<file path="src/rtl/fixed_divide_hs_if.sv">
// Handshake bundle for the fixed-point divider.
//   master: operand producer / result consumer (drives in_* and out_ready)
//   slave : the divider (drives in_ready and the result signals)
interface fixed_divide_hs_if #(
    parameter int D_WIDTH   = 32,
    parameter int TAG_WIDTH = 8
);
    logic                 in_valid;
    logic                 in_ready;
    logic [D_WIDTH-1:0]   dividend;
    logic [D_WIDTH-1:0]   divisor;
    logic                 round_en;
    logic [TAG_WIDTH-1:0] in_tag;
    logic                 out_valid;
    logic                 out_ready;
    logic [D_WIDTH-1:0]   quotient;
    logic [TAG_WIDTH-1:0] out_tag;
    logic                 div_by_zero;
    logic                 overflow;

    modport master (
        output in_valid, dividend, divisor, round_en, in_tag, out_ready,
        input  in_ready, out_valid, quotient, out_tag, div_by_zero, overflow
    );

    modport slave (
        input  in_valid, dividend, divisor, round_en, in_tag, out_ready,
        output in_ready, out_valid, quotient, out_tag, div_by_zero, overflow
    );
endinterface

</file>
<file path="src/rtl/fixed_divide_hs.sv">
// Iterative signed fixed-point divider: quotient = dividend * 2^Q_BITS / divisor.
// Restoring division on magnitudes, BITS_PER_CYCLE quotient bits per CALC cycle,
// optional round-half-away-from-zero, saturation and divide-by-zero flags.
// Ports:
//   clock, reset - rising-edge clock, asynchronous active-high reset
//   bus          - slave side of fixed_divide_hs_if (operands/tag in, result/flags out)
module fixed_divide_hs #(
    parameter int D_WIDTH        = 32,
    parameter int Q_BITS         = 10,
    parameter int BITS_PER_CYCLE = 1,
    parameter int TAG_WIDTH      = 8
) (
    input  logic               clock,
    input  logic               reset,
    fixed_divide_hs_if.slave   bus
);
    localparam int NW   = D_WIDTH + Q_BITS + 1;
    localparam int ITER = (NW + BITS_PER_CYCLE - 1) / BITS_PER_CYCLE;
    localparam int TOT  = ITER * BITS_PER_CYCLE;
    localparam int RW   = D_WIDTH + 1;
    localparam int CW   = $clog2(ITER + 1);

    localparam logic [D_WIDTH-1:0] MAX_POS = {1'b0, {(D_WIDTH-1){1'b1}}};
    localparam logic [D_WIDTH-1:0] MIN_NEG = {1'b1, {(D_WIDTH-1){1'b0}}};
    localparam logic [TOT-1:0]     MAX_EXT = TOT'(MAX_POS);
    localparam logic [TOT-1:0]     MIN_EXT = TOT'(MIN_NEG);

    typedef enum logic [1:0] {IDLE, CALC, DONE} state_t;

    state_t               state, state_nx;
    logic [TOT-1:0]       shreg;      // numerator bits shift out the top, quotient bits shift in the bottom
    logic [RW-1:0]        rem;
    logic [D_WIDTH-1:0]   dmag;
    logic                 sign, dz, dneg;
    logic [CW-1:0]        cnt;
    logic [TAG_WIDTH-1:0] tag_pend;
    logic [D_WIDTH-1:0]   quot_q;
    logic [TAG_WIDTH-1:0] tag_q;
    logic                 dz_q, ovf_q;

    logic                 accept, last;
    logic [D_WIDTH-1:0]   a_mag, b_mag;
    logic [NW-1:0]        num;
    logic [TOT-1:0]       sh_nx;
    logic [RW-1:0]        rem_nx;
    logic [RW:0]          t;
    logic [D_WIDTH-1:0]   res_q;
    logic                 res_ovf;

    assign bus.in_ready    = (state == IDLE) || (state == DONE && bus.out_ready);
    assign bus.out_valid   = (state == DONE);
    assign bus.quotient    = quot_q;
    assign bus.out_tag     = tag_q;
    assign bus.div_by_zero = dz_q;
    assign bus.overflow    = ovf_q;

    assign accept = bus.in_valid && bus.in_ready;
    assign last   = (cnt == CW'(ITER - 1));

    // Magnitudes are unsigned, so the most negative operand maps to 2^(D_WIDTH-1).
    assign a_mag = bus.dividend[D_WIDTH-1] ? (D_WIDTH'(0) - bus.dividend) : bus.dividend;
    assign b_mag = bus.divisor[D_WIDTH-1]  ? (D_WIDTH'(0) - bus.divisor)  : bus.divisor;
    assign num   = (NW'(a_mag) << Q_BITS) + (bus.round_en ? NW'(b_mag >> 1) : NW'(0));

    // BITS_PER_CYCLE restoring steps. rem stays below dmag, so t never needs its top bit after subtract.
    always_comb begin
        sh_nx  = shreg;
        rem_nx = rem;
        t      = '0;
        for (int i = 0; i < BITS_PER_CYCLE; i++) begin
            t     = {rem_nx, sh_nx[TOT-1]};
            sh_nx = sh_nx << 1;
            if (t >= {2'b00, dmag}) begin
                t        = t - {2'b00, dmag};
                sh_nx[0] = 1'b1;
            end
            rem_nx = t[RW-1:0];
        end
    end

    // Sign/saturation on the completed magnitude; the negative range reaches one further.
    always_comb begin
        res_q   = '0;
        res_ovf = 1'b0;
        if (dz) begin
            res_q = dneg ? MIN_NEG : MAX_POS;
        end else if (!sign && sh_nx > MAX_EXT) begin
            res_q   = MAX_POS;
            res_ovf = 1'b1;
        end else if (sign && sh_nx > MIN_EXT) begin
            res_q   = MIN_NEG;
            res_ovf = 1'b1;
        end else begin
            res_q = sign ? (D_WIDTH'(0) - sh_nx[D_WIDTH-1:0]) : sh_nx[D_WIDTH-1:0];
        end
    end

    always_comb begin
        state_nx = state;
        case (state)
            IDLE: if (accept) state_nx = CALC;
            CALC: if (last) state_nx = DONE;
            DONE: if (bus.out_ready) state_nx = bus.in_valid ? CALC : IDLE;
            default: state_nx = IDLE;
        endcase
    end

    always_ff @(posedge clock or posedge reset) begin
        if (reset) begin
            state    <= IDLE;
            shreg    <= '0;
            rem      <= '0;
            dmag     <= '0;
            sign     <= 1'b0;
            dz       <= 1'b0;
            dneg     <= 1'b0;
            cnt      <= '0;
            tag_pend <= '0;
            quot_q   <= '0;
            tag_q    <= '0;
            dz_q     <= 1'b0;
            ovf_q    <= 1'b0;
        end else begin
            state <= state_nx;
            if (accept) begin
                shreg    <= TOT'(num);
                rem      <= '0;
                dmag     <= b_mag;
                sign     <= bus.dividend[D_WIDTH-1] ^ bus.divisor[D_WIDTH-1];
                dz       <= (bus.divisor == '0);
                dneg     <= bus.dividend[D_WIDTH-1];
                cnt      <= '0;
                tag_pend <= bus.in_tag;
            end else if (state == CALC) begin
                shreg <= sh_nx;
                rem   <= rem_nx;
                cnt   <= cnt + 1'b1;
                if (last) begin
                    quot_q <= res_q;
                    tag_q  <= tag_pend;
                    dz_q   <= dz;
                    ovf_q  <= res_ovf;
                end
            end
        end
    end
endmodule

</file>
<file path="src/flat_wrapper.sv">
// flat-port wrapper written by rule: the top's interface ports become plain ports
module fixed_divide_hs_flat 
#(
    parameter int D_WIDTH        = 32,
    parameter int Q_BITS         = 10,
    parameter int BITS_PER_CYCLE = 1,
    parameter int TAG_WIDTH      = 8
)
  (clock, reset, bus_in_valid, bus_dividend, bus_divisor, bus_round_en, bus_in_tag, bus_out_ready, bus_in_ready, bus_out_valid, bus_quotient, bus_out_tag, bus_div_by_zero, bus_overflow);
  fixed_divide_hs_if #(.D_WIDTH(D_WIDTH), .TAG_WIDTH(TAG_WIDTH)) bus_i ();
  input  logic clock;
  input  logic reset;
  input wire logic [$bits(bus_i.in_valid)-1:0] bus_in_valid;
  input wire logic [$bits(bus_i.dividend)-1:0] bus_dividend;
  input wire logic [$bits(bus_i.divisor)-1:0] bus_divisor;
  input wire logic [$bits(bus_i.round_en)-1:0] bus_round_en;
  input wire logic [$bits(bus_i.in_tag)-1:0] bus_in_tag;
  input wire logic [$bits(bus_i.out_ready)-1:0] bus_out_ready;
  output wire logic [$bits(bus_i.in_ready)-1:0] bus_in_ready;
  output wire logic [$bits(bus_i.out_valid)-1:0] bus_out_valid;
  output wire logic [$bits(bus_i.quotient)-1:0] bus_quotient;
  output wire logic [$bits(bus_i.out_tag)-1:0] bus_out_tag;
  output wire logic [$bits(bus_i.div_by_zero)-1:0] bus_div_by_zero;
  output wire logic [$bits(bus_i.overflow)-1:0] bus_overflow;
  assign bus_i.in_valid = bus_in_valid;
  assign bus_i.dividend = bus_dividend;
  assign bus_i.divisor = bus_divisor;
  assign bus_i.round_en = bus_round_en;
  assign bus_i.in_tag = bus_in_tag;
  assign bus_i.out_ready = bus_out_ready;
  assign bus_in_ready = bus_i.in_ready;
  assign bus_out_valid = bus_i.out_valid;
  assign bus_quotient = bus_i.quotient;
  assign bus_out_tag = bus_i.out_tag;
  assign bus_div_by_zero = bus_i.div_by_zero;
  assign bus_overflow = bus_i.overflow;
  fixed_divide_hs #(.D_WIDTH(D_WIDTH), .Q_BITS(Q_BITS), .BITS_PER_CYCLE(BITS_PER_CYCLE), .TAG_WIDTH(TAG_WIDTH)) u_core (.clock(clock), .reset(reset), .bus(bus_i));
endmodule
</file>
<file path="config.mk">
export PLATFORM = ihp-sg13g2
export DESIGN_NAME = fixed_divide_hs_flat
export DESIGN_NICKNAME = d
export VERILOG_FILES = /design/src/rtl/fixed_divide_hs_if.sv /design/src/rtl/fixed_divide_hs.sv /design/src/flat_wrapper.sv
export SDC_FILE = /design/constraint.sdc
export NUM_CORES = 1
export LEC_CHECK = 0
export BUFFER_PORTS_ARGS = -buffer_cell sg13g2_buf_2
export CAP_MARGIN = 10
export CORE_MARGIN = 20
export CORE_UTILIZATION = 45
export CTS_CLUSTER_SIZE = 8
export DETAILED_ROUTE_END_ITERATION = 16
export MAX_ROUTING_LAYER = Metal4
export PLACE_DENSITY = 0.63
export SLEW_MARGIN = 0
export SYNTH_ARGS = -nofsm -noshare
export SYNTH_HDL_FRONTEND = slang
export SYNTH_SLANG_ARGS = --single-unit
export TNS_END_PERCENT = 20
</file>
<file path="constraint.sdc">
create_clock -name clock -period 4.1 [get_ports clock]
set_input_delay 0.41 -clock clock [delete_from_list [all_inputs] [get_ports clock]]
set_output_delay 0.41 -clock clock [all_outputs]
set_load 0.02 [all_outputs]
</file>
==> impl_results.md, run 1 <==
* Post-synth top area share at 0.324
* DP Area at 25100 um^2
* Setup TNS at 0 ps
* Outcome: finished, violations left
* CP top delay family: simple AND/OR/NAND/NOR gates
* Max-fanout violation count at 1
* Routed vias/inst at 6.64
* PD cells at about 330 nW/um^2
* Number of global-route vias before repair at 13200
* Setup violators final at 0
* Top cells by count, synth: o21ai_1, buf_1, dfrbpq_1
* Design Area, Final at 26700 um^2
* CTS resizes at 0
* Final period utilization at 0.773
* Clock buffer depth at 3
* Overall Power at 8.87 mW
* Clock skew at 10.5 ps
* Num Clock Sinks at 169
* Wl on Metal2 at around 25000 um
* Worst-Skew Late Latency at 380 ps
* Critical Path Fanout Max at 7
* WP data arrival at 3400 ps
* Routed wl Metal4 at 1350 um
* Largest net degree at the start of global routing at 17
* Via count at 13000
* Well Taps at 0
* Post-synth cell types at 44
* CTS tree: done
* Register area share after synthesis at 0.324
* All-Layer GR Usage at 0.125
* First-pass GRT wire length at 84300 um
* Crit path largest cell delay at roughly 350 ps
* Worst min-delay path class: in -> reg
* Slew Viols, Final at 0
* CTS Root Buffer Type: buf_8
* Standard-cell row count at 62
* Antenna-violating nets left at 0
* Synthesized Nets at 1976
* # diodes at 0
* FILL cells at 3370
* CP Cell Sequence: nor2b_2 > o21ai_1 > nand3_1 > a21o_1 > a221oi_1 > nor3_2 > nor4_1 > nor3_1 > o21ai_1 > nand2b_1 > a221oi_1 > nor2_1 > buf_1 > a221oi_1
* Die area at 77400 um^2
* Yosys warns at 1
* Post-synthesis cell area at 25500 um^2
* Setup CP Type: reg -> reg
* WL final at 53600 um
* RSZ-0062 raised after global routing: no
* Max Freq at roughly 320 MHz
* Setup repair bufs after CTS at 0
* Top cells by area, synth: dfrbpq_1, o21ai_1, buf_1
* Die X-Extent at 278 um
* Routability Congestion at 0.655
* Synth Instances at 1899
* Final min period at 3170 ps
* Worst ir drop on vdd at around 0.0065 V
* Post-synth top area cell: dfrbpq_1
* Most used cell, CP: a221oi_1
* Slowest cell on crit path: o21ai_1
* Clock transition at path regs at 30 ps
* Post-detailed-route wirelength per cell at 27.3 um
* Syn Area/Cell at 13.4 um^2
* DRC viols at 0
* Leakage at 1940 nW
* Initial Utilization at 0.458
* Hpwl dp at roughly 43000 um
* Tightest Pin Transition at 545 ps
* Max_cap viols at 0
* Hold buffers post-CTS at 0
* Reg-to-reg slack, setup at 930 ps
* H-Tree Depth at 5
* Setup crit end kind: register
* Failing checks: fanout limit
* Metal3 wire len at 27200 um
* Initial antenna violation count at 0
* Post-Layout Cell Count at a little under 2000
* 1st-iter DRT viols at between 600 and 700
* Top-count cell post-synth: o21ai_1
* Final Net Count at 2033
* Hold Fails Final Rpt at 0
* Setup crit start kind: register
* Critical path required time at roughly 4300 ps
* Dominant synthesized flop cell: dfrbpq_1
* Yosys reg bits at about 170
* Number of buffers added on ports at 120
* Cells after DPL at between 1500 and 2000
* CTS Buf Count at 49
* TritonRoute pass-1 iters at 5
* Slew HR at 0.783
* GRT Residual Overflow at 0
* Chip Height at 278 um
* Ratio of cells with drive above 1 in the final layout at 0.104
* Critical path buffer and inverter count at 1
* Area growth syn-to-layout at 4.62%
* Io pins at 121
* Core Area at approximately 56000 um^2
cell usage in the layout, fill, tap and decap left out, types with 5 or more instances in the layout:
master | Yosys | layout
or3_1 | 13 | 13
buf_1 | 189 | 153
nor3_1 | 61 | 61
nor2b_1 | 42 | 42
dfrbpq_1 | 169 | 169
nand4_1 | 40 | 40
a22oi_1 | 71 | 71
or4_1 | 12 | 12
and4_1 | 12 | 12
and2_1 | 37 | 37
nor4_2 | 8 | 8
nand3b_1 | 15 | 15
nor3_2 | 7 | 7
nor2_1 | 150 | 150
nand2_1 | 163 | 163
mux2_1 | 42 | 42
a21oi_2 | 5 | 5
nand3_1 | 76 | 76
xor2_1 | 48 | 48
or2_1 | 19 | 19
a21oi_1 | 75 | 75
buf_8 | 18 | 33
nor4_1 | 29 | 29
a221oi_1 | 48 | 48
and3_1 | 16 | 16
a21o_1 | 26 | 26
xnor2_1 | 91 | 91
inv_1 | 86 | 95
o21ai_1 | 196 | 196
buf_16 | 4 | 16
buf_2 | 40 | 120
nand2b_1 | 59 | 59
routing by layer:
layer	vias to the layer above	GRT usage	share of wire
Metal3	300	0.164	0.51
Metal5	-	-	0
Metal2	6013	0.199	0.47
Metal1	6715	-	-
Metal4	0	0.000446	0.025
sequential cells by signal, summed over array words and instances (netlist names), 2 cells and up:
| signal | flops |
|---|---|
| u_core.dmag | 32 |
| u_core.rem | 33 |
| u_core.state | 2 |
| u_core.bus.out_tag | 8 |
| u_core.cnt | 6 |
| u_core.tag_pend | 8 |
| u_core.bus.quotient | 32 |
| u_core.shreg | 43 |
area by class of cell:
cell class	instances	area [um^2]	share of cell area
clock buffer	49	1500	0.0563
clock inverter	9	49.0	0.00183
inverter	88	483	0.0181
multi-input combinational	1375	14200	0.531
sequential	169	8280	0.310
timing repair buffer	273	2200	0.0824
worst paths after layout:
check                                       startpoint                 endpoint  cells past startpoint
worst max register to register          u_core.dmag[0]  u_core.bus.quotient[22]                     14
worst min-delay path                     bus_in_tag[2]       u_core.tag_pend[2]                      2
min in group asynchronous                        reset    u_core.bus.out_tag[3]                      2
max in group asynchronous                        reset         u_core.shreg[31]                      6
worst min register to register  u_core.bus.div_by_zero   u_core.bus.div_by_zero                      2
worst max-delay path                    u_core.dmag[0]  u_core.bus.quotient[22]                     14
cells by family (layout without fill, tap and decap cells):
group	count (synthesis)	after routing	share of synthesized area
AO/OA/AOI/OAI	422	422	0.170
XOR/XNOR	139	139	0.0791
buffers and inverters	355	419	0.120
flip-flops	169	169	0.324
multiplexers	44	44	0.0314
AND/OR/NAND/NOR	770	770	0.275
metrics by stage:
stage,hold WS (ps),utilization,setup slack [ps]
after detailed placement,281,0.452,721
after floorplan,263,-,609
final,224,0.480,931
after global routing,187,0.480,558
after CTS,181,0.480,940
after global placement,276,0.452,798
where the power goes:
group | total (mW) | switching [mW] | internal [mW]
Clock | 1.72 | 0.550 | 1.16
Sequential | 3.71 | 0.484 | 3.22
Combinational | 3.45 | 1.97 | 1.48
(Power assumes the default switching activity.)
==> run 2: changes to the inputs <==
==> constraint.sdc (replaced) <==
create_clock -name clock -period 3.08 [get_ports clock]
set_input_delay 0.308 -clock clock [delete_from_list [all_inputs] [get_ports clock]]
set_output_delay 0.308 -clock clock [all_outputs]
set_load 0.02 [all_outputs]
==> run 2 against run 1 <==
Critical path depth rose by 1. Hold slack got worse by 110 ps. Design area rose by 1.1%. Highest routed layer unchanged. Die area did not move. The run still ends with fanout limit unresolved. First-iteration DRC count rose by 22%. Critical endpoint is now u_core.bus.quotient[19]. Core utilization rose by 0.50 points. Flip-flop and latch count did not move. Power rose by 34%. Register-to-register slack got worse by 550 ps.
==> impl_results.md, run 2 (same netlist as run 1, synthesis figures left out) <==
* Cells after DPL at 1935 (+1.6%)
* Area growth syn-to-layout at 5.72%
* RSZ-0062 raised after global routing: no
* Setup crit start kind: register
* Die area at 77400 um^2 (unchanged)
* Routed wl Metal4 at 1590 um (+17%)
* Slew Viols, Final at 0 (unchanged)
* Initial Utilization at 0.458 (unchanged)
* Initial antenna violation count at 0 (unchanged)
* Slew HR at 0.811 (+0.0286)
* Final min period at 2700 ps (-468 ps)
* WP data arrival at 2950 ps (-450 ps)
* Chip Height at 278 um (unchanged)
* 1st-iter DRT viols at 791 (+22%)
* Clock buffer depth at 3 (unchanged)
* Max-fanout violation count at 1 (unchanged)
* Tightest Pin Transition at 473 ps (-71.7 ps)
* Io pins at 121 (unchanged)
* Antenna-violating nets left at 0 (unchanged)
* Via count at 13100 (+0.68%)
* Storage element area at 8280 um^2 (unchanged)
* Post-Layout Cell Count at 1995 (+1.6%)
* WL final at 54500 um (+1.6%)
* Post-detailed-route wirelength per cell at 27.3 um (about the same)
* Leakage at 1920 nW (-0.80%)
* First-pass GRT wire length at 86100 um (+2.2%)
* Hold Fails Final Rpt at 0 (unchanged)
* Area of the multi-input gates at 14200 um^2 (unchanged)
* Well Taps at 0 (unchanged)
* Core Area at 55700 um^2 (unchanged)
* CTS resizes at 0 (unchanged)
* Max Freq at 370 MHz (+17%)
* Critical Path Fanout Max at 7 (unchanged)
* Largest Register: u_core.shreg
* CTS tree: done
* PD cells at 442 nW/um^2 (+33%)
* H-Tree Depth at 5 (unchanged)
* Wl on Metal2 at 25600 um (+1.9%)
* FILL cells at 3366 (-0.12%)
* Routed vias/inst at 6.57 (-0.94%)
* Number of global-route vias before repair at 13400 (+1.1%)
* Setup crit end kind: register
* Max FFs per register at 43 (unchanged)
* Outcome: finished, violations left
* Metal3 wire len at 27300 um (+0.45%)
* Worst ir drop on vdd at 0.0104 V (+60%)
* TritonRoute pass-1 iters at 5 (unchanged)
* Setup TNS at 0 ps (unchanged)
* Clock skew at 18.6 ps (+8.15 ps)
* Setup violators final at 0 (unchanged)
* Setup WS pre-CTS at 36.1 ps (-684 ps)
* CTS Buf Count at 49 (unchanged)
* Ratio of cells with drive above 1 in the final layout at 0.108 (+0.00384)
* Final setup margin at 380 ps (-552 ps)
* Commonest non-fill, non-tap cell in the layout: o21ai_1
* Commonest cells after routing, fill and taps aside: o21ai_1, buf_1, dfrbpq_1
* CTS Root Buffer Type: buf_8
* Final Net Count at 2065 (+1.6%)
* Worst min-delay path class: in -> reg
* Die X-Extent at 278 um (unchanged)
* All-Layer GR Usage at 0.128 (+0.00310)
* Routability Congestion at 0.652 (-0.50%)
* Max_cap viols at 0 (unchanged)
* Num Clock Sinks at 169 (unchanged)
* Biggest regs: u_core.shreg (43), u_core.rem (33)
* Setup CP Type: reg -> reg
* Largest net degree at the start of global routing at 17 (unchanged)
* Critical path required time at 3330 ps (-1000 ps)
* Failing checks: fanout limit
* Hpwl dp at 44100 um (+1.7%)
* GRT Residual Overflow at 0 (unchanged)
* Final period utilization at 0.877 (+0.104)
* Clock transition at path regs at 30 ps (about the same)
* Worst-Skew Late Latency at 380 ps (about the same)
* DRC viols at 0 (unchanged)
* # diodes at 0 (unchanged)
* Number of buffers added on ports at 120 (unchanged)
* Standard-cell row count at 62 (unchanged)
[run 2: where the power goes]
part / internal (mW) / switching [mW]
Sequential: 4.29 / 0.657
Clock: 1.55 / 0.742
Combinational: 2.04 / 2.65
Total: 7.88 / 4.05
[run 2: through the flow]
stage | hold WS, ps | area, um^2 | util | power (mW)
finish | 113 | 27000 | 0.485 | 11.9
global route | 55.0 | 27000 | 0.485 | 12.7
CTS | 87.6 | 27000 | 0.484 | 11.9
detailed placement | 276 | 25400 | 0.456 | 9.61
global placement | 275 | 25400 | 0.456 | 9.52
floorplan | 263 | 25500 | - | 8.62
[run 2: area by class of cell]
type	count	share of cell area
Clock buffer	49	0.0557
Clock inverter	9	0.00182
Inverter	88	0.0180
Multi-Input combinational cell	1375	0.526
Timing Repair Buffer	305	0.0919
Sequential cell	169	0.307
[run 2: repair_timing]
item                       CTS  global route
hold buffers                 0             0
setup endpoints to repair    0             6
setup buffers                0             2
[run 2: path summary, 6_finish.rpt]
| path | startpoint | end | slack [ps] | cells past startpoint |
|---|---|---|---|---|
| setup / recovery | u_core.dmag[8] | u_core.bus.quotient[19] | 380 | 15 |
| hold reg to reg | u_core.bus.div_by_zero | u_core.bus.div_by_zero | 280 | 2 |
| setup reg to reg | u_core.dmag[8] | u_core.bus.quotient[19] | 380 | 15 |
| max in group asynchronous | reset | u_core.rem[19] | 1980 | 5 |
| hold / removal | bus_in_tag[5] | u_core.tag_pend[5] | 110 | 2 |
| min in group asynchronous | reset | u_core.bus.out_tag[4] | 250 | 2 |
[run 2: critical path: stages, from the launching register on]
cell and delay [ps]:
dfrbpq_1 270, nand2b_1 120, a221oi_1 200, nor3_1 80
o21ai_1 110, o21ai_1 160, nor3_2 180, nor4_1 130
nor3_1 300, o21ai_1 160, nand2b_1 130, a221oi_1 190
buf_1 180, buf_1 170, nand3_1 140, a22oi_1 90
[run 2: routing by layer]
| layer | share of wire | up-vias | GRT usage |
|---|---|---|---|
| Metal4 | 0.029 | 0 | 0.000390 |
| Metal2 | 0.47 | 6055 | 0.206 |
| Metal1 | - | 6773 | - |
| Metal5 | 0 | - | - |
| Metal3 | 0.50 | 288 | 0.166 |
==> run 3: changes to the inputs <==
--- a/config.mk
+++ b/config.mk
@@ -12,8 +12,7 @@
 export CTS_CLUSTER_SIZE = 8
 export DETAILED_ROUTE_END_ITERATION = 16
 export MAX_ROUTING_LAYER = Metal4
-export PLACE_DENSITY = 0.63
-export SLEW_MARGIN = 0
+export PLACE_DENSITY_LB_ADDON = 0.1
 export SYNTH_ARGS = -nofsm -noshare
 export SYNTH_HDL_FRONTEND = slang
 export SYNTH_SLANG_ARGS = --single-unit
==> run 3 against run 2 <==
The run still ends with fanout limit unresolved. Sequential share of layout area about the same. Flip-flop and latch count unchanged. Via count down 1.0%. Worst setup slack worse by 99 ps. Die area unchanged. Maximum frequency is 3.5% lower. Power down 0.10%. Critical path depth up 1. Largest cell class unchanged.
==> impl_results.md, run 3 (same netlist as run 1, synthesis figures left out) <==
* Antenna-violating nets left at 0 (unchanged)
* Ratio of cells with drive above 1 in the final layout at 0.110 (+0.00217)
* Num Clock Sinks at 169 (unchanged)
* Initial antenna violation count at 0 (unchanged)
* First-pass GRT wire length at 87400 um (+1.5%)
* Hpwl dp at 45600 um (+3.4%)
* Slew HR at 0.813 (+0.00169)
* Setup violators final at 0 (unchanged)
* Worst ir drop on vdd at 0.0148 V (+42%)
* Setup crit end kind: register
* Standard-cell row count at 62 (unchanged)
* DRC viols at 0 (unchanged)
* Number of global-route vias before repair at 13400 (+0.18%)
* Biggest regs: u_core.shreg (43), u_core.rem (33)
* 1st-iter DRT viols at 573 (-28%)
* Core Area at 55700 um^2 (unchanged)
* Final period utilization at 0.909 (+0.0320)
* Critical Path Fanout Max at 6 (-1)
* Area of the multi-input gates at 14200 um^2 (about the same)
* Leakage at 1910 nW (-0.63%)
* WP data arrival at 3050 ps (+100 ps)
* Commonest non-fill, non-tap cell in the layout: o21ai_1
* Slew Viols, Final at 0 (unchanged)
* Largest Register: u_core.shreg
* CTS resizes at 0 (unchanged)
* Well Taps at 0 (unchanged)
* Post-Layout Cell Count at 1992 (-0.15%)
* Worst-Skew Late Latency at 380 ps (about the same)
* Hold depth at 2 (unchanged)
* Reg-to-reg slack, setup at 340 ps (-40 ps)
* Area growth syn-to-layout at 5.64% (about the same)
* CTS Root Buffer Type: buf_8
* RSZ-0062 raised after global routing: no
* HP Start: bus_in_tag[5]
* Setup crit start kind: primary input
* Worst r2r src: u_core.rem[7]
* Via count at 13000 (-1.0%)
* Largest net degree at the start of global routing at 17 (unchanged)
* Clock transition at path regs at 30 ps (about the same)
* FILL cells at 3420 (+1.6%)
* Setup WS pre-CTS at -59.7 ps (-95.8 ps)
* Routed vias/inst at 6.52 (-0.88%)
* WL final at 55600 um (+2.1%)
* Max Freq at 357 MHz (-3.5%)
* Io pins at 121 (unchanged)
* Post-detailed-route wirelength per cell at 27.9 um (+2.3%)
* Worst r2r path cells at 15 (unchanged)
* Initial Utilization at 0.458 (unchanged)
* Final setup margin at 281 ps (-98.6 ps)
* Clock buffer depth at 3 (unchanged)
* Chip Height at 278 um (unchanged)
* Metal3 wire len at 27500 um (+0.75%)
* Worst min-delay path class: in -> reg
* Hold EP: u_core.tag_pend[5]
* Setup TNS at 0 ps (unchanged)
* Final Net Count at 2062 (-0.15%)
* Cells after DPL at 1934 (-0.052%)
* Wl on Metal2 at 27000 um (+5.7%)
* PD cells at 442 nW/um^2 (about the same)
* Hold slack at 120 ps (+6.76 ps)
* Routed wl Metal4 at 1100 um (-31%)
* Critical path required time at 3330 ps (about the same)
* Pint at 7.85 mW (-0.30%)
* Hold Fails Final Rpt at 0 (unchanged)
* Max-fanout violation count at 1 (unchanged)
* Number of buffers added on ports at 120 (unchanged)
* Clock skew at 7.09 ps (-11.5 ps)
* Tightest Pin Transition at 469 ps (-4.24 ps)
* # diodes at 0 (unchanged)
* Commonest cells after routing, fill and taps aside: o21ai_1, buf_1, dfrbpq_1
* Failing checks: fanout limit
* GRT Residual Overflow at 0 (unchanged)
* Storage element area at 8280 um^2 (unchanged)
* CTS tree: done
* Setup CP Type: in -> reg
* Final min period at 2800 ps (+98.6 ps)
* Total net switching power at 4.06 mW (+0.27%)
* Max_cap viols at 0 (unchanged)
* All-Layer GR Usage at 0.130 (+0.00264)
* FF-to-FF End: u_core.bus.quotient[4]
* TritonRoute pass-1 iters at 5 (unchanged)
* Seq pwr share at 0.415 (about the same)
* H-Tree Depth at 5 (unchanged)
* Setup repair bufs after CTS at 0 (unchanged)
* Die X-Extent at 278 um (unchanged)
* Switching fraction of total power at 0.341 (+0.00127)
* Part of the power in the clock network at 0.192 (about the same)
* Routability Congestion at 0.624 (-4.2%)
* Die area at 77400 um^2 (unchanged)
* Power share of the combinational group at 0.393 (about the same)
* CTS Buf Count at 49 (unchanged)
* Outcome: finished, violations left
* Hold buffers post-CTS at 0 (unchanged)
* Max FFs per register at 43 (unchanged)
[run 3: cell types whose count changed in the layout (fill, tap and decap cells not counted)]
cell / previous run / this run
buf_1: 175 / 170
buf_2: 128 / 131
buf_8: 35 / 34
nor2_1: 150 / 149
nor2_2: 2 / 3
nor3_1: 61 / 60
nor3_2: 7 / 8
[run 3: how the worst max path moves through the flow]
stage,cells past startpoint,startpoint,to
final,16,bus_divisor[1],u_core.shreg[36]
after CTS,15,u_core.rem[7],u_core.bus.quotient[4]
after global placement,16,bus_divisor[1],u_core.shreg[36]
after detailed placement,16,bus_divisor[1],u_core.shreg[36]
after global routing,15,u_core.rem[7],u_core.bus.quotient[4]
after floorplan,17,bus_divisor[11],u_core.shreg[36]
[run 3: through the flow]
stage	power [mW]	area, um^2	util
5_1_grt	12.7	27000	0.484
2_1_floorplan	8.62	25500	-
4_1_cts	11.9	26900	0.484
3_3_place_gp	9.55	25400	0.456
3_5_place_dp	9.63	25400	0.456
6_report	11.9	27000	0.484
[run 3: power groups by stage]
stage	clock network, mW	registers [mW]	logic [mW]
2_1_floorplan	0	4.57	4.05
3_5_place_dp	0	4.97	4.66
5_1_grt	2.41	5.06	5.25
3_3_place_gp	0	4.96	4.59
6_report	2.28	4.95	4.68
4_1_cts	2.31	4.95	4.67
[run 3: final cells by class]
class / instances / area share
inverters: 88 / 0.0180
repair buffers: 302 / 0.0907
flip-flops and latches: 169 / 0.307
clock buffers: 49 / 0.0558
clock inverters: 9 / 0.00182
multi-input cells: 1375 / 0.527
[run 3: critical path: stages]
cell,delay (ps)
buf_2,70
nor4_2,290
buf_1,190
nand4_1,120
buf_2,150
or2_1,130
a221oi_1,350
o21ai_1,130
nor2b_1,100
a21o_1,160
nor4_2,240
nor3_2,130
o21ai_1,280
a221oi_1,170
xor2_1,130
o21ai_1,80
[run 3: metal layers]
metal / global-route usage / vias to the layer above / share of wire
Metal2: 0.213 / 6019 / 0.49
Metal4: 0 / 0 / 0.020
Metal1: - / 6775 / -
Metal3: 0.168 / 187 / 0.49
Metal5: - / - / 0
